## src/rtl/flash_program_sequencer.sv

```systemverilog
// Programmable LED thermometer sequencer: walks a stored table of (hi, lo) bounds.
// Optional freeze input enabled by defining FLASHER_PAUSE_EN.
module flash_program_sequencer #(
   parameter int STEPS    = 6,
   parameter int PRESCALE = 4,
   parameter int FLICK_PT = 6
) (
   input  logic        clk,
   input  logic        reset,
   input  logic        cfg_we,
   input  logic [2:0]  cfg_addr,
   input  logic [4:0]  cfg_hi,
   input  logic [4:0]  cfg_lo,
   input  logic        cfg_len_we,
   input  logic [2:0]  cfg_len,
   input  logic        start,
   input  logic        flick,
`ifdef FLASHER_PAUSE_EN
   input  logic        pause,
`endif
   output logic [15:0] LED,
   output logic        busy,
   output logic        done
);

   localparam int PW = (PRESCALE > 1) ? $clog2(PRESCALE) : 1;
   localparam logic [PW-1:0] PRE_MAX  = PW'(PRESCALE - 1);
   localparam logic [3:0]    LP_STEPS = 4'(STEPS);
   localparam logic [4:0]    LP_FLICK = 5'(FLICK_PT);

   typedef enum logic [1:0] {S_IDLE, S_UP, S_DOWN} state_t;

   state_t          r_state, w_state_nxt;
   logic [4:0]      r_count, w_count_nxt;
   logic [2:0]      r_idx, w_idx_nxt;
   logic [PW-1:0]   r_pre, w_pre_nxt;
   logic            r_busy, w_busy_nxt;
   logic            r_done, w_done_nxt;
   logic [15:0]     r_led;
   logic [3:0]      r_len;
   logic [4:0]      r_hi [STEPS];
   logic [4:0]      r_lo [STEPS];

   logic            w_pause;
   logic            w_tick;
   logic            w_last;
   logic            w_flick_ok;
   logic            w_idle;
   logic            w_tbl_wr;
   logic [4:0]      w_hi_cur;
   logic [4:0]      w_lo_cur;
   logic [4:0]      w_hi_clip;
   logic [4:0]      w_lo_clip;
   logic [3:0]      w_len_clip;

`ifdef FLASHER_PAUSE_EN
   assign w_pause = pause;
`else
   assign w_pause = 1'b0;
`endif

   function automatic logic [4:0] f_clip16(input logic [4:0] v);
      return (v > 5'd16) ? 5'd16 : v;
   endfunction

   function automatic logic [15:0] f_therm(input logic [4:0] c);
      logic [16:0] t;
      t = (17'd1 << c) - 17'd1;
      return t[15:0];
   endfunction

   assign w_idle     = (r_state == S_IDLE);
   assign w_tbl_wr   = cfg_we && w_idle && ({1'b0, cfg_addr} < LP_STEPS);
   assign w_hi_clip  = f_clip16(cfg_hi);
   assign w_lo_clip  = f_clip16(cfg_lo);
   assign w_len_clip = (cfg_len == 3'd0) ? 4'd1 :
                       (({1'b0, cfg_len} > LP_STEPS) ? LP_STEPS : {1'b0, cfg_len});

   assign w_hi_cur   = r_hi[r_idx];
   assign w_lo_cur   = r_lo[r_idx];
   assign w_tick     = (r_pre == PRE_MAX);
   assign w_last     = ({1'b0, r_idx} == (r_len - 4'd1));
   // Re-climb is only offered at the bottom or the flick point, and never on the final step.
   assign w_flick_ok = flick && !w_last && ((r_count == 5'd0) || (r_count == LP_FLICK));

   always_comb begin
      w_state_nxt = r_state;
      w_count_nxt = r_count;
      w_idx_nxt   = r_idx;
      w_pre_nxt   = r_pre;
      w_busy_nxt  = r_busy;
      w_done_nxt  = 1'b0;
      if (!w_pause) begin
         case (r_state)
            S_IDLE: begin
               w_pre_nxt = '0;
               if (start || flick) begin
                  w_state_nxt = S_UP;
                  w_idx_nxt   = 3'd0;
                  w_count_nxt = 5'd0;
                  w_busy_nxt  = 1'b1;
               end
            end
            S_UP: begin
               w_pre_nxt = w_tick ? '0 : r_pre + PW'(1);
               if (w_tick) begin
                  if (r_count < w_hi_cur) w_count_nxt = r_count + 5'd1;
                  else                    w_state_nxt = S_DOWN;
               end
            end
            S_DOWN: begin
               w_pre_nxt = w_tick ? '0 : r_pre + PW'(1);
               // An accepted flick discards a coincident tick.
               if (w_flick_ok) begin
                  w_state_nxt = S_UP;
                  w_pre_nxt   = '0;
               end else if (w_tick) begin
                  if (r_count > w_lo_cur) begin
                     w_count_nxt = r_count - 5'd1;
                  end else if (w_last) begin
                     w_state_nxt = S_IDLE;
                     w_count_nxt = 5'd0;
                     w_idx_nxt   = 3'd0;
                     w_pre_nxt   = '0;
                     w_busy_nxt  = 1'b0;
                     w_done_nxt  = 1'b1;
                  end else begin
                     w_idx_nxt   = r_idx + 3'd1;
                     w_state_nxt = S_UP;
                  end
               end
            end
            default: begin
               w_state_nxt = S_IDLE;
               w_count_nxt = 5'd0;
               w_idx_nxt   = 3'd0;
               w_pre_nxt   = '0;
               w_busy_nxt  = 1'b0;
            end
         endcase
      end
   end

   always_ff @(posedge clk) begin
      if (reset) begin
         r_state <= S_IDLE;
         r_count <= 5'd0;
         r_idx   <= 3'd0;
         r_pre   <= '0;
         r_busy  <= 1'b0;
         r_done  <= 1'b0;
         r_led   <= 16'h0000;
         r_len   <= 4'd3;
         for (int i = 0; i < STEPS; i++) begin
            r_hi[i] <= 5'd0;
            r_lo[i] <= 5'd0;
         end
         r_hi[0] <= 5'd16;
         r_lo[0] <= 5'd0;
         r_hi[1] <= 5'd11;
         r_lo[1] <= 5'd5;
         r_hi[2] <= 5'd6;
         r_lo[2] <= 5'd0;
      end else begin
         r_state <= w_state_nxt;
         r_count <= w_count_nxt;
         r_idx   <= w_idx_nxt;
         r_pre   <= w_pre_nxt;
         r_busy  <= w_busy_nxt;
         r_done  <= w_done_nxt;
         r_led   <= f_therm(w_count_nxt);
         if (w_tbl_wr) begin
            r_hi[cfg_addr] <= w_hi_clip;
            r_lo[cfg_addr] <= w_lo_clip;
         end
         if (cfg_len_we && w_idle) r_len <= w_len_clip;
      end
   end

   assign LED  = r_led;
   assign busy = r_busy;
   assign done = r_done;

endmodule
```

## config.mk

```make
export PLATFORM = asap7
export DESIGN_NAME = flash_program_sequencer
export DESIGN_NICKNAME = d
export VERILOG_FILES = /design/src/rtl/flash_program_sequencer.sv
export SDC_FILE = /design/constraint.sdc
export NUM_CORES = 1
export LEC_CHECK = 0
export ABC_AREA = 1
export BUFFER_PORTS_ARGS = -buffer_cell BUFx4_ASAP7_75t_R
export CAP_MARGIN = 25
export CORE_UTILIZATION = 44
export CORNER = TC
export CTS_CLUSTER_DIAMETER = 15
export DETAILED_ROUTE_END_ITERATION = 10
export GPL_TIMING_DRIVEN = 0
export PLACE_DENSITY = 0.65
export SYNTH_ARGS = -nofsm -noshare
export SYNTH_HDL_FRONTEND = slang
export SYNTH_SLANG_ARGS = --single-unit
```

## constraint.sdc

```tcl
# times in ps, capacitances in fF
create_clock -name clk -period 430 [get_ports clk]
set_input_delay 64.5 -clock clk [delete_from_list [all_inputs] [get_ports clk]]
set_output_delay 64.5 -clock clk [all_outputs]
set_load 2 [all_outputs]
```

* Word level (Yosys, flattened, before mapping)
Memory sizes are Yosys's and may differ from the RTL's. A register that Yosys moved wholly into a read port is not among the register bits.
Index checks and enable logic that the tools add are counted.
** Word-level totals
- Word-level logic and storage cells :: 123
- Register bits after elaboration :: 34
- Memories kept :: 2
- Memory bits (writable) :: 60
- Input bits :: 22
** Operators by class
- Magnitude comparators :: 6
- Mux-type cells :: 60
- Reductions and logical operators :: 17
- Shift operators :: 1
- Bitwise operators :: 9
- Equal/unequal tests :: 14
- $add $sub $neg :: 6
** Memory list
- r_hi :: depth 6, bits a word 5, read ports 1, clocked after Yosys merged registers in 1, write ports 6, line 41 : logic [4:0] r_hi [STEPS];
- r_lo :: depth 6, bits a word 5, read ports 1, clocked after Yosys merged registers in 1, write ports 6, line 42 : logic [4:0] r_lo [STEPS];
** Operators with widths (number)
- $mux 5 :: 17
- $mux 3 :: 13
- $mux 2 :: 11
- $shl 1x5->16 const A :: 1
- $sub 16x1->16 const B :: 1
- $pmux 5 s3 :: 1
- $reduce_or 5->1 :: 3
- $mux 1 :: 14
- $ne 2x2->1 const B :: 6
- $gt 5x5->1 const B :: 2
- $reduce_and 5->1 :: 2
- $pmux 3 s3 :: 1
- $ne 3x3->1 const B :: 2
- $or 1x1->1 :: 6
- $pmux 2 s3 :: 1
- $reduce_and 6->1 :: 1
- $add 5x1->5 const B :: 1
- $eq 5x3->1 const B :: 1
- $gt 5x5->1 :: 1
- $logic_and 1x1->1 :: 5
- $logic_not 5->1 :: 1
- $lt 5x5->1 :: 1
- $sub 5x1->5 const B :: 1
- $eq 2x2->1 const B :: 2
- other kinds (15) :: 18

* Longest topological paths before layout
Gate-level depths: netlist of run 1.
- Depth after elaboration :: 9
- Gate-level depth with buffers :: 20

* Worst setup path after synthesis of run 1
No wires, ideal clock.
- Kind :: reg-to-reg
- Start :: reg (tool-made name)
- End :: reg r_led[14] (netlist: LED[14])
- Cell stages (with the launch flop) :: 21
- Arrival :: 392.2 ps
- Path slack :: 17.3 ps
- Required time :: 409.5 ps
- Period minus slack after synthesis :: 412.7 ps
- Path buffers :: 2
- Cell sequence :: DFFHQNx1 > BUFx12f > INVx11 > BUFx12f > NOR2x1 > OAI21x1 > AOI21x1 > NOR2x2 > NAND2x1 > OAI21x1 > INVx1 > OAI21x1 > NAND2x1 > AOI21x1 > OAI21x1 > NAND2x2 > NAND2x2 > NOR2x1 > INVx1 > OAI21x1 > NOR2x2
** RTL lines
- end signal, assigned :: line 171 : r_led <= f_therm(w_count_nxt);
- end, declared :: line 39 : logic [15:0] r_led;

==> results of run 1 <==
[layout make-up]
class | count | area, um^2 | area share
clock buffer | 12 | 1.53 | 0.0160
tap | 100 | 2.92 | 0.0305
buffer | 26 | 3.27 | 0.0341
clock inverter | 3 | 0.787 | 0.00823
inverter | 142 | 6.68 | 0.0698
timing repair buffer | 60 | 6.28 | 0.0657
multi-input combinational | 426 | 46.5 | 0.486
sequential | 95 | 27.7 | 0.290
[registers in the layout (all words and copies together), names as in the netlist, named ones only]
name / flops
r_hi: 30
r_pre: 2
r_state: 2
r_count: 5
r_lo: 30
r_idx: 3
done: 1
busy: 1
LED: 15
r_len: 3
[cells in the final DEF (no fill, tap or decap), types with 4 or more instances in the layout]
cell,count
AND2x2,30
AOI21x1,56
INVx2,8
INVx1,129
AO22x1,4
OA21x2,20
NOR2x1,53
XOR2x2,4
BUFx12f,5
AO32x1,45
AND3x4,4
BUFx3,16
BUFx4,48
OAI21x1,57
OAI22x1,4
NOR2x2,8
AO21x1,12
BUFx6f,7
DFFHQNx1,95
NOR3x1,5
BUFx2,14
NAND3x1,8
NAND2x1,67
NAND2x2,11
AND3x1,14
[power by group through the flow]
stage	clock network (mW)	logic (mW)	registers, mW
finish	0.169	0.276	0.291
global route	0.178	0.287	0.292
CTS	0.170	0.273	0.291
detailed placement	0	0.253	0.303
global placement	0	0.250	0.303
floorplan	0	0.218	0.302
[worst paths after layout]
check | end | slack, ps | cells past startpoint
hold reg to reg | r_hi[2][4] | 53 | 1
setup reg to reg | LED[1] | -11 | 20
hold / removal | r_len[2] | 24 | 2
setup / recovery | LED[1] | -11 | 20
[timing repair]
item,4_1_cts,5_1_grt
gates resized for setup,23,2
cloned,2,0
setup buffers,15,5
hold buffers,0,0
pin swaps,33,14
endpoints found under the setup margin,16,19
[per-stage QoR]
step / worst slack (ps) / total power, mW / utilization / hold slack, ps
CTS: -5.92 / 0.734 / 0.514 / 22.9
global route: -26.7 / 0.757 / 0.517 / 19.3
finish: -11.3 / 0.735 / 0.517 / 24.3
global placement: -22.9 / 0.553 / 0.487 / 53.1
detailed placement: -25.0 / 0.556 / 0.487 / 53.3
floorplan: 17.3 / 0.520 / - / 52.1
[per-layer routing]
metal	track usage	routed length (um)	vias up	part of all wire
M3	0.187	891	256	0.51
M1	-	-	2399	-
M5	0.0186	32	2	0.018
M2	0.200	682	3219	0.39
M6	0	0	2	0
M7	0	3	-	0.0017
M4	0.0211	132	36	0.076
[cells by family (layout without fill, tap and decap cells)]
| group | after synthesis | after routing | share of synthesized area |
|---|---|---|---|
| AO/OA/AOI/OAI | 205 | 205 | 0.284 |
| XOR/XNOR | 8 | 8 | 0.0158 |
| adder cells (fa/ha/maj) | 1 | 1 | 0.00158 |
| buffers and inverters | 168 | 243 | 0.118 |
| flip-flops | 95 | 95 | 0.333 |
| AND/OR/NAND/NOR | 211 | 212 | 0.248 |
[worst max-delay path, stage by stage, from the launching register on]
cell,delay (ps)
DFFHQNx1,59
BUFx12,31
INVx11,12
BUFx12f,21
NAND2x1,11
AND3x1,30
INVx1,15
AOI21x1,17
INVx1,14
OAI21x1,10
NOR2x1,14
AOI21x1,28
BUFx3,26
NAND2x1,9
AOI21x1,14
AOI21x1,27
NAND2x2,24
NOR2x1,14
NAND2x1,14
OAI21x1,15
AOI21x1,15
==> run metrics, run 1 <==
Worst Skew 5.77 ps; post-layout net count 782; Leak roughly 99 nW; GRT Residual Overflow 0; Worst setup EP type register; vias in the first global route approximately 5,500; CTS Buf Count 9; Yosys reg bits 95; clock buffer depth 2; Mapped Cells 688; top cells by area, synth DFFHQNx1, OAI21x1, AOI21x1; Ports 40; Slew HR 0.713; Max IR drop VDD ~0.0022 V; Final setup viols 13; switching part of the total 0.358; power per cell area about 7700 nW/um^2; CORE AREA around 190 um^2; global-route wire length before repair roughly 2.8 mm; fin crit period about 440 ps; Async SR Flop Fraction 0; H-tree levels 3; GPL Wtd Cong 0.573; placed cell area between 90 and 100 um^2; # rows 50; CP Class register to register; top post-synthesis cells by count INVx1, DFFHQNx1, NAND2x1, OAI21x1, AOI21x1; ys flop type DFFHQNx1; final hold viol count 0; Die Span X between 15 and 20 um; DR pass1 iterations 4; largest area contributor in the netlist DFFHQNx1; ratio of cells with drive above 1 in the final layout 0.263; Area Overhead vs Synth 15.0%; CTS tree built; post-detail-place hpwl 1.32 mm; Port Buf Inserts 39; final slew viol count 0; Finished Cell Area 95.7 um^2; Mean Syn Cell Area between 0.1 and 0.15 um^2; MaxCap Viol Count 0; diode count 0; Gate power share 0.375; actual slew at the worst max-slew pin 91.7 ps; Worst-Skew Late Latency about 70 ps; Fin Setup TNS -70.2 ps; most common cell in the synthesized netlist INVx1; CTS root buf BUFx4; largest net degree at the start of global routing 17; Die H between 15 and 20 um; synth unique cells 42; CP Launch Type register; hold_sp cfg_len[2]; final wirelength between 1.5 and 2 mm; status finished, violations left; routed len/inst slightly above 2 um; Clk pwr share 0.229; Hold Crit Class input pin to register; Flop pwr share 0.396; CTS Sinks between 90 and 100; Initial Utilization 0.449; DR vias ~6,000; Worst EP required roughly 480 ps; fmax around 2.3 GHz; Psw roughly 0.26 mW; Worst Path Arrival 496 ps; sequential share of the synthesized area 0.333; CP max FO 7; Clk pin slew, worst setup/hold paths between 20 and 30 ps; Starting DRT DRC Count 84; Post-Syn Area roughly 83 um^2; Yosys top cell area share 0.333; vias per std cell 6.84; YS warnings 4; Int Power 0.472 mW; failing checks negative setup slack; placed cells between 800 and 900; die area 248 um^2; Antenna Nets Post-Route 0; RSZ-0062 raised after global routing true; filler cell count in the final layout 968; Tcrit/Tclk final 1.03; residual DRC count 0; non-filler cells, final around 860; total track usage 0.0883; Synthesized Nets between 700 and 800; setup slack after layout -11.3 ps
(Power assumes the default switching activity.)
==> inputs of run 2 (changes only) <==
--- a/config.mk
+++ b/config.mk
@@ -8,6 +8,7 @@
 export ABC_AREA = 1
 export BUFFER_PORTS_ARGS = -buffer_cell BUFx4_ASAP7_75t_R
 export CAP_MARGIN = 25
+export CORE_ASPECT_RATIO = 2
 export CORE_UTILIZATION = 44
 export CORNER = TC
 export CTS_CLUSTER_DIAMETER = 15
==> run 2 against run 1 <==
The flow still finishes with violations (negative setup slack); combinational power increased by 11%; non-clock buffer count increased by 11; register-to-register slack got worse by 18 ps; critical path depth unchanged; die area increased by 1.3%; sequential share of layout area decreased by 0.76 points; clock skew decreased by 0.18 ps; utilization increased by 1.4 points; cell area increased by 2.7%; hold slack got worse by 2.5 ps; sequential power about the same; critical path type unchanged.
==> run metrics, run 2 (synthesized netlist as in run 1, its figures left out) <==
status finished, violations left; failing checks negative setup slack; hold_buf cts 0 (unchanged); routed wl M3 1.21 mm (+36%); MaxCap Viol Count 0 (unchanged); non-filler cells, final 917 (+6.1%); Slew HR 0.688 (-0.0249); Worst setup EP type register; reg-to-reg critical path endpoint LED[4]; CP Class register to register; RSZ-0062 raised after global routing true; DR top layer M5; Antenna Nets Post-Route 0 (unchanged); most common cell after layout, fill and taps aside INVx1; Area Overhead vs Synth 18.1%; CTS tree built; Ports 40 (unchanged); Worst Path Arrival 516 ps (+20 ps); power per cell area 7640 nW/um^2 (-0.55%); Worst EP required 487 ps (+2 ps); CTS Buf Count 9 (unchanged); hold_sp cfg_len[2]; placed cells 869 (+5.1%); H-tree levels 3 (unchanged); Flop pwr share 0.388 (-0.008); Int Power 0.472 mW (about the same); filler cell count in the final layout 1,020 (+5.4%); die area 251 um^2 (+1.3%); routed len/inst 2.03 um (+0.87%); Clk pwr share 0.207 (-0.022); GRT Residual Overflow 0 (unchanged); vias per std cell 6.35 (-7.2%); Overall Power 0.751 mW (+2.1%); Leak 101 nW (+2.4%); residual DRC count 0 (unchanged); CORE AREA 185 um^2 (about the same); global-route wire length before repair 2.89 mm (+4.4%); CP max FO 8 (+1); post-detail-place hpwl 1.53 mm (+16%); total track usage 0.0937 (+0.00535); Tcrit/Tclk final 1.07 (+0.0425); CTS Sinks 95 (unchanged); Initial Utilization 0.449 (about the same); fin crit period 460 ps (+18.3 ps); Reg2Reg Setup Slack -30 ps (-18 ps); vias in the first global route 5,643 (+1.9%); Die Span X 11.7 um (-26%); final slew viol count 0 (unchanged); final hold viol count 0 (unchanged); diode count 0 (unchanged); Psw 0.280 mW (+6.1%); Hold Crit Class input pin to register; actual slew at the worst max-slew pin 99.7 ps (+7.96 ps); Hold EP r_len[2]; hold path cells 2 (unchanged); setup slack after layout -29.6 ps (-18.3 ps); Fin Hold WS 21.8 ps (-2.51 ps); M2 wire length 520 um (-24%); final wirelength 1.87 mm (+7.1%); DR pass1 iterations 3 (-1); most frequent cells in the layout INVx1, DFFHQNx1, NAND2x1, OAI21x1, AOI21x1; ratio of cells with drive above 1 in the final layout 0.274 (+0.0105); Detail Route M4 WL 80 um (-39%); Port Buf Inserts 39 (unchanged); switching part of the total 0.372 (+0.0138); Gate power share 0.405 (+0.030); Worst-Skew Late Latency 69 ps (about the same); largest net degree at the start of global routing 19 (+2); DR vias 5,826 (-1.5%); Starting DRT DRC Count 119 (+42%); R2R depth 20 (unchanged); GPL Wtd Cong 0.578 (+0.93%); Max IR drop VDD 0.00237 V (+6.5%); CP Launch Type register; Clk pin slew, worst setup/hold paths 32 ps (+3 ps); clock buffer depth 2 (unchanged); Final setup viols 17 (+4); post-layout net count 792 (+1.3%); Worst Skew 5.59 ps (-0.181 ps); # rows 71 (+42%); final design utilization 0.530 (+0.0136); Die H 21.4 um (+36%); pre-CTS setup slack -35.0 ps (-10.1 ps); CTS root buf BUFx4; fmax 2.18 GHz (-4.0%)
-- run 2: cell types whose count changed in the layout (fill, tap and decap cells not counted), sizes merged --
cell and change:
BUF +9, CKINVDC +1, INV +2, NOR2 -1
-- run 2: per-layer routing --
metal | vias up | GRT usage
M1 | 2418 | -
M2 | 3182 | 0.145
M3 | 191 | 0.252
M4 | 35 | 0.0162
M5 | 0 | 0.0261
M6 | 0 | 0
M7 | - | 0
-- run 2: worst max-delay path by stage --
| stage | start | endpoint | slack (ps) |
|---|---|---|---|
| final | register | LED[4] | -30 |
| after global routing | register | LED[4] | -46 |
| after CTS | register | LED[4] | -29 |
| after detailed placement | register | LED[1] | -35 |
| after global placement | register | LED[4] | -31 |
| after floorplan | register | LED[14] | 17 |
-- run 2: cell type report --
cell class | count | area, um^2 | share of cell area
clock inverters | 6 | 1.30 | 0.0132
multi-input cells | 425 | 46.6 | 0.474
repair buffers | 71 | 7.39 | 0.0752
well taps | 142 | 4.14 | 0.0421
flip-flops and latches | 95 | 27.7 | 0.282
plain buffers | 26 | 3.50 | 0.0356
clock buffers | 10 | 1.04 | 0.0105
inverters | 142 | 6.66 | 0.0678
-- run 2: timing repair --
item	4_1_cts	5_1_grt
endpoints found under the setup margin	19	22
gates resized for setup	22	7
setup buffers	23	8
pin swaps	18	20
cloned	1	0
-- run 2: critical path: stages (launching register included) --
cell      delay, ps
DFFHQNx1         59
BUFx12           33
BUFx12f          23
BUFx12f          22
OAI21x1          17
NOR2x1           13
OAI21x1          21
BUFx3            24
NAND3x1          10
AOI21x1          16
NAND2x1          12
OAI21x1          24
NAND2x1          14
AOI21x1          19
OAI21x1          20
NAND2x2          25
INVx3            13
NAND2x2          19
NAND2x2          23
INVx4            10
AO21x2           16
-- run 2: stage by stage --
stage                     cell area [um^2]  setup TNS (ps)
final                                 98.3            -314
after global routing                  98.3            -641
after CTS                             97.2            -306
after detailed placement              91.3            -423
after global placement                91.3            -347
after floorplan                       83.2               0
-- run 2: power groups by stage --
stage               clock network (mW)  logic [mW]  registers (mW)
detailed placement                   0       0.256           0.304
floorplan                            0       0.218           0.302
global route                     0.165       0.315           0.292
global placement                     0       0.253           0.303
finish                           0.155       0.305           0.291
CTS                              0.157       0.292           0.291
==> inputs of run 3 (changes only) <==
--- a/config.mk
+++ b/config.mk
@@ -6,7 +6,7 @@
 export NUM_CORES = 1
 export LEC_CHECK = 0
 export ABC_AREA = 1
-export BUFFER_PORTS_ARGS = -buffer_cell BUFx4_ASAP7_75t_R
+export BUFFER_PORTS_ARGS = -buffer_cell BUFx2_ASAP7_75t_R
 export CAP_MARGIN = 25
 export CORE_ASPECT_RATIO = 2
 export CORE_UTILIZATION = 44
@@ -15,6 +15,7 @@
 export DETAILED_ROUTE_END_ITERATION = 10
 export GPL_TIMING_DRIVEN = 0
 export PLACE_DENSITY = 0.65
+export SKIP_LAST_GASP = 1
 export SYNTH_ARGS = -nofsm -noshare
 export SYNTH_HDL_FRONTEND = slang
 export SYNTH_SLANG_ARGS = --single-unit
==> run 3 against run 2 <==
The run still ends with negative setup slack unresolved; first-iteration DRC count decreased by 44%; clock-buffer cell count grew 1; setup slack gained 6.4 ps; die area is the same; via count is 0.21% lower; total power down 3.2%; critical path type unchanged; largest cell class unchanged; largest power group is now sequential cells.
==> run metrics, run 3 (synthesized netlist as in run 1, its figures left out) <==
status finished, violations left; failing checks negative setup slack; CTS Buf Count 9 (unchanged); Fin Hold WS 17.6 ps (-4.19 ps); fin crit period 453 ps (-6.41 ps); Initial Utilization 0.449 (unchanged); CP Launch Type register; GRT Residual Overflow 0 (unchanged); final wirelength 1.88 mm (+0.91%); routed len/inst 2.08 um (+2.2%); Port Buf Inserts 39 (unchanged); Leak 95.0 nW (-5.8%); R2R depth 20 (unchanged); RSZ-0062 raised after global routing true; CORE AREA 185 um^2 (unchanged); reg-to-reg critical path endpoint LED[14]; Overall Power 0.727 mW (-3.2%); Tcrit/Tclk final 1.05 (-0.0149); actual slew at the worst max-slew pin 99.7 ps (+0.0412 ps); Antenna Nets Post-Route 0 (unchanged); CP max FO 6 (-2); total track usage 0.0940 (+0.000314); CP cell instances BUFx12, BUFx12f, BUFx12f, AOI21x1, NAND2x1, AOI21x1, OAI21x1, NAND2x2, NOR2x1, NAND2x1, NAND2x2, AOI21x1, NAND2x1, AOI21x1, NAND2x2, NAND2x2, NOR2x1, INVx1, OAI21x1, NOR2x2; Worst EP required 485 ps (-2 ps); CTS Sinks 95 (unchanged); clock buffer depth 2 (unchanged); Hold Crit Class input pin to register; final hold viol count 0 (unchanged); Final setup viols 14 (-3); diode count 0 (unchanged); CP Class register to register; fmax 2.21 GHz (+1.4%); CTS root buf BUFx4; ratio of cells with drive above 1 in the final layout 0.261 (-0.0127); DR vias 5,814 (-0.21%); Worst Path Arrival 508 ps (-9 ps); Worst setup EP type register; hold_sp cfg_len[2]; Max IR drop VDD 0.00225 V (-5.1%); largest net degree at the start of global routing 17 (-2); Starting DRT DRC Count 67 (-44%); slowest CP cell DFFHQNx1; hold_buf cts 0 (unchanged); MaxCap Viol Count 0 (unchanged); H-tree levels 3 (unchanged); final slew viol count 0 (unchanged); Ports 40 (unchanged); Worst-Skew Late Latency 68 ps (about the same); Die Span X 11.7 um (unchanged); Worst Skew 5.43 ps (-0.160 ps); Hold EP r_len[2]; most frequent cells in the layout INVx1, DFFHQNx1, NAND2x1, OAI21x1, AOI21x1; DR pass1 iterations 4 (+1); Area Overhead vs Synth 14.6%; slowest stage delay, CP 58 ps (about the same); Die H 21.4 um (unchanged); hold path cells 2 (unchanged); Reg2Reg Setup Slack -23 ps (+6 ps); die area 251 um^2 (unchanged); Slew HR 0.688 (about the same); power per cell area 7630 nW/um^2 (-0.19%); CTS tree built; routed wl M3 1.21 mm (-0.41%); vias per std cell 6.42 (+1.1%); Fin Setup TNS -221 ps (+92.6 ps); post-layout net count 780 (-1.5%); cell family with most CP delay simple AND/OR/NAND/NOR gates; post-detail-place hpwl 1.54 mm (+0.54%); M2 wire length 530 um (+1.9%); setup slack after layout -23.1 ps (+6.41 ps); Worst Path Buf+Inv 4 (-2); # rows 71 (unchanged); Detail Route M4 WL 81 um (+1.3%); Clk pin slew, worst setup/hold paths 30 ps (-2 ps); GPL Wtd Cong 0.570 (-1.5%); residual DRC count 0 (unchanged); most common cell after layout, fill and taps aside INVx1; vias in the first global route 5,733 (+1.6%); global-route wire length before repair 2.90 mm (+0.35%)
## run 3: cell types whose count changed in the layout (fill, tap and decap cells not counted), sizes merged
cell and delta:
BUF -11, CKINVDC -2, INV +1
## run 3: stage by stage
step	worst slack (ps)	cells	utilization	cell area (um^2)
global placement	-30.1	869	0.487	90.2
finish	-23.1	905	0.514	95.3
floorplan	17.3	688	-	83.2
detailed placement	-35.6	869	0.487	90.2
global route	-39.4	905	0.514	95.3
CTS	-27.0	901	0.511	94.7
## run 3: what timing repair did
| item | CTS | global route |
|---|---|---|
| cloned | 0 | 1 |
| gates resized for setup | 16 | 9 |
| setup buffers | 16 | 3 |
| setup endpoints to repair | 18 | 23 |
| pin swaps | 34 | 39 |
## run 3: worst max path at each step
| stage | start | to | slack [ps] | cells past startpoint |
|---|---|---|---|---|
| 3_3_place_gp | register | LED[4] | -30 | 19 |
| 4_1_cts | register | LED[14] | -27 | 20 |
| 2_1_floorplan | register | LED[14] | 17 | 20 |
| 3_5_place_dp | register | LED[4] | -36 | 19 |
| 5_1_grt | register | LED[6] | -39 | 21 |
| 6_report | register | LED[14] | -23 | 20 |
## run 3: per-layer routing
metal  global-route usage  share of wire  up-vias
M3                  0.251           0.64      205
M2                  0.143           0.28     3164
M4                 0.0175          0.043       47
M7                      0         0.0042        -
M1                      -              -     2394
M5                 0.0298          0.030        2
M6                      0              0        2
## run 3: where the power goes
group | internal (mW) | switching (mW) | leakage [nW] | total, mW
clock network | 0.0586 | 0.0953 | 2.08 | 0.154
logic | 0.119 | 0.162 | 72.2 | 0.282
registers | 0.282 | 0.00981 | 20.8 | 0.291
## run 3: final cells by class
class | instances | area, um^2
multi-input combinational | 425 | 46.4
sequential | 95 | 27.7
buffer | 26 | 3.38
tap | 142 | 4.14
timing repair buffer | 59 | 5.03
inverter | 142 | 6.71
clock inverter | 5 | 0.685
clock buffer | 11 | 1.24
fill | 983 | 90.0
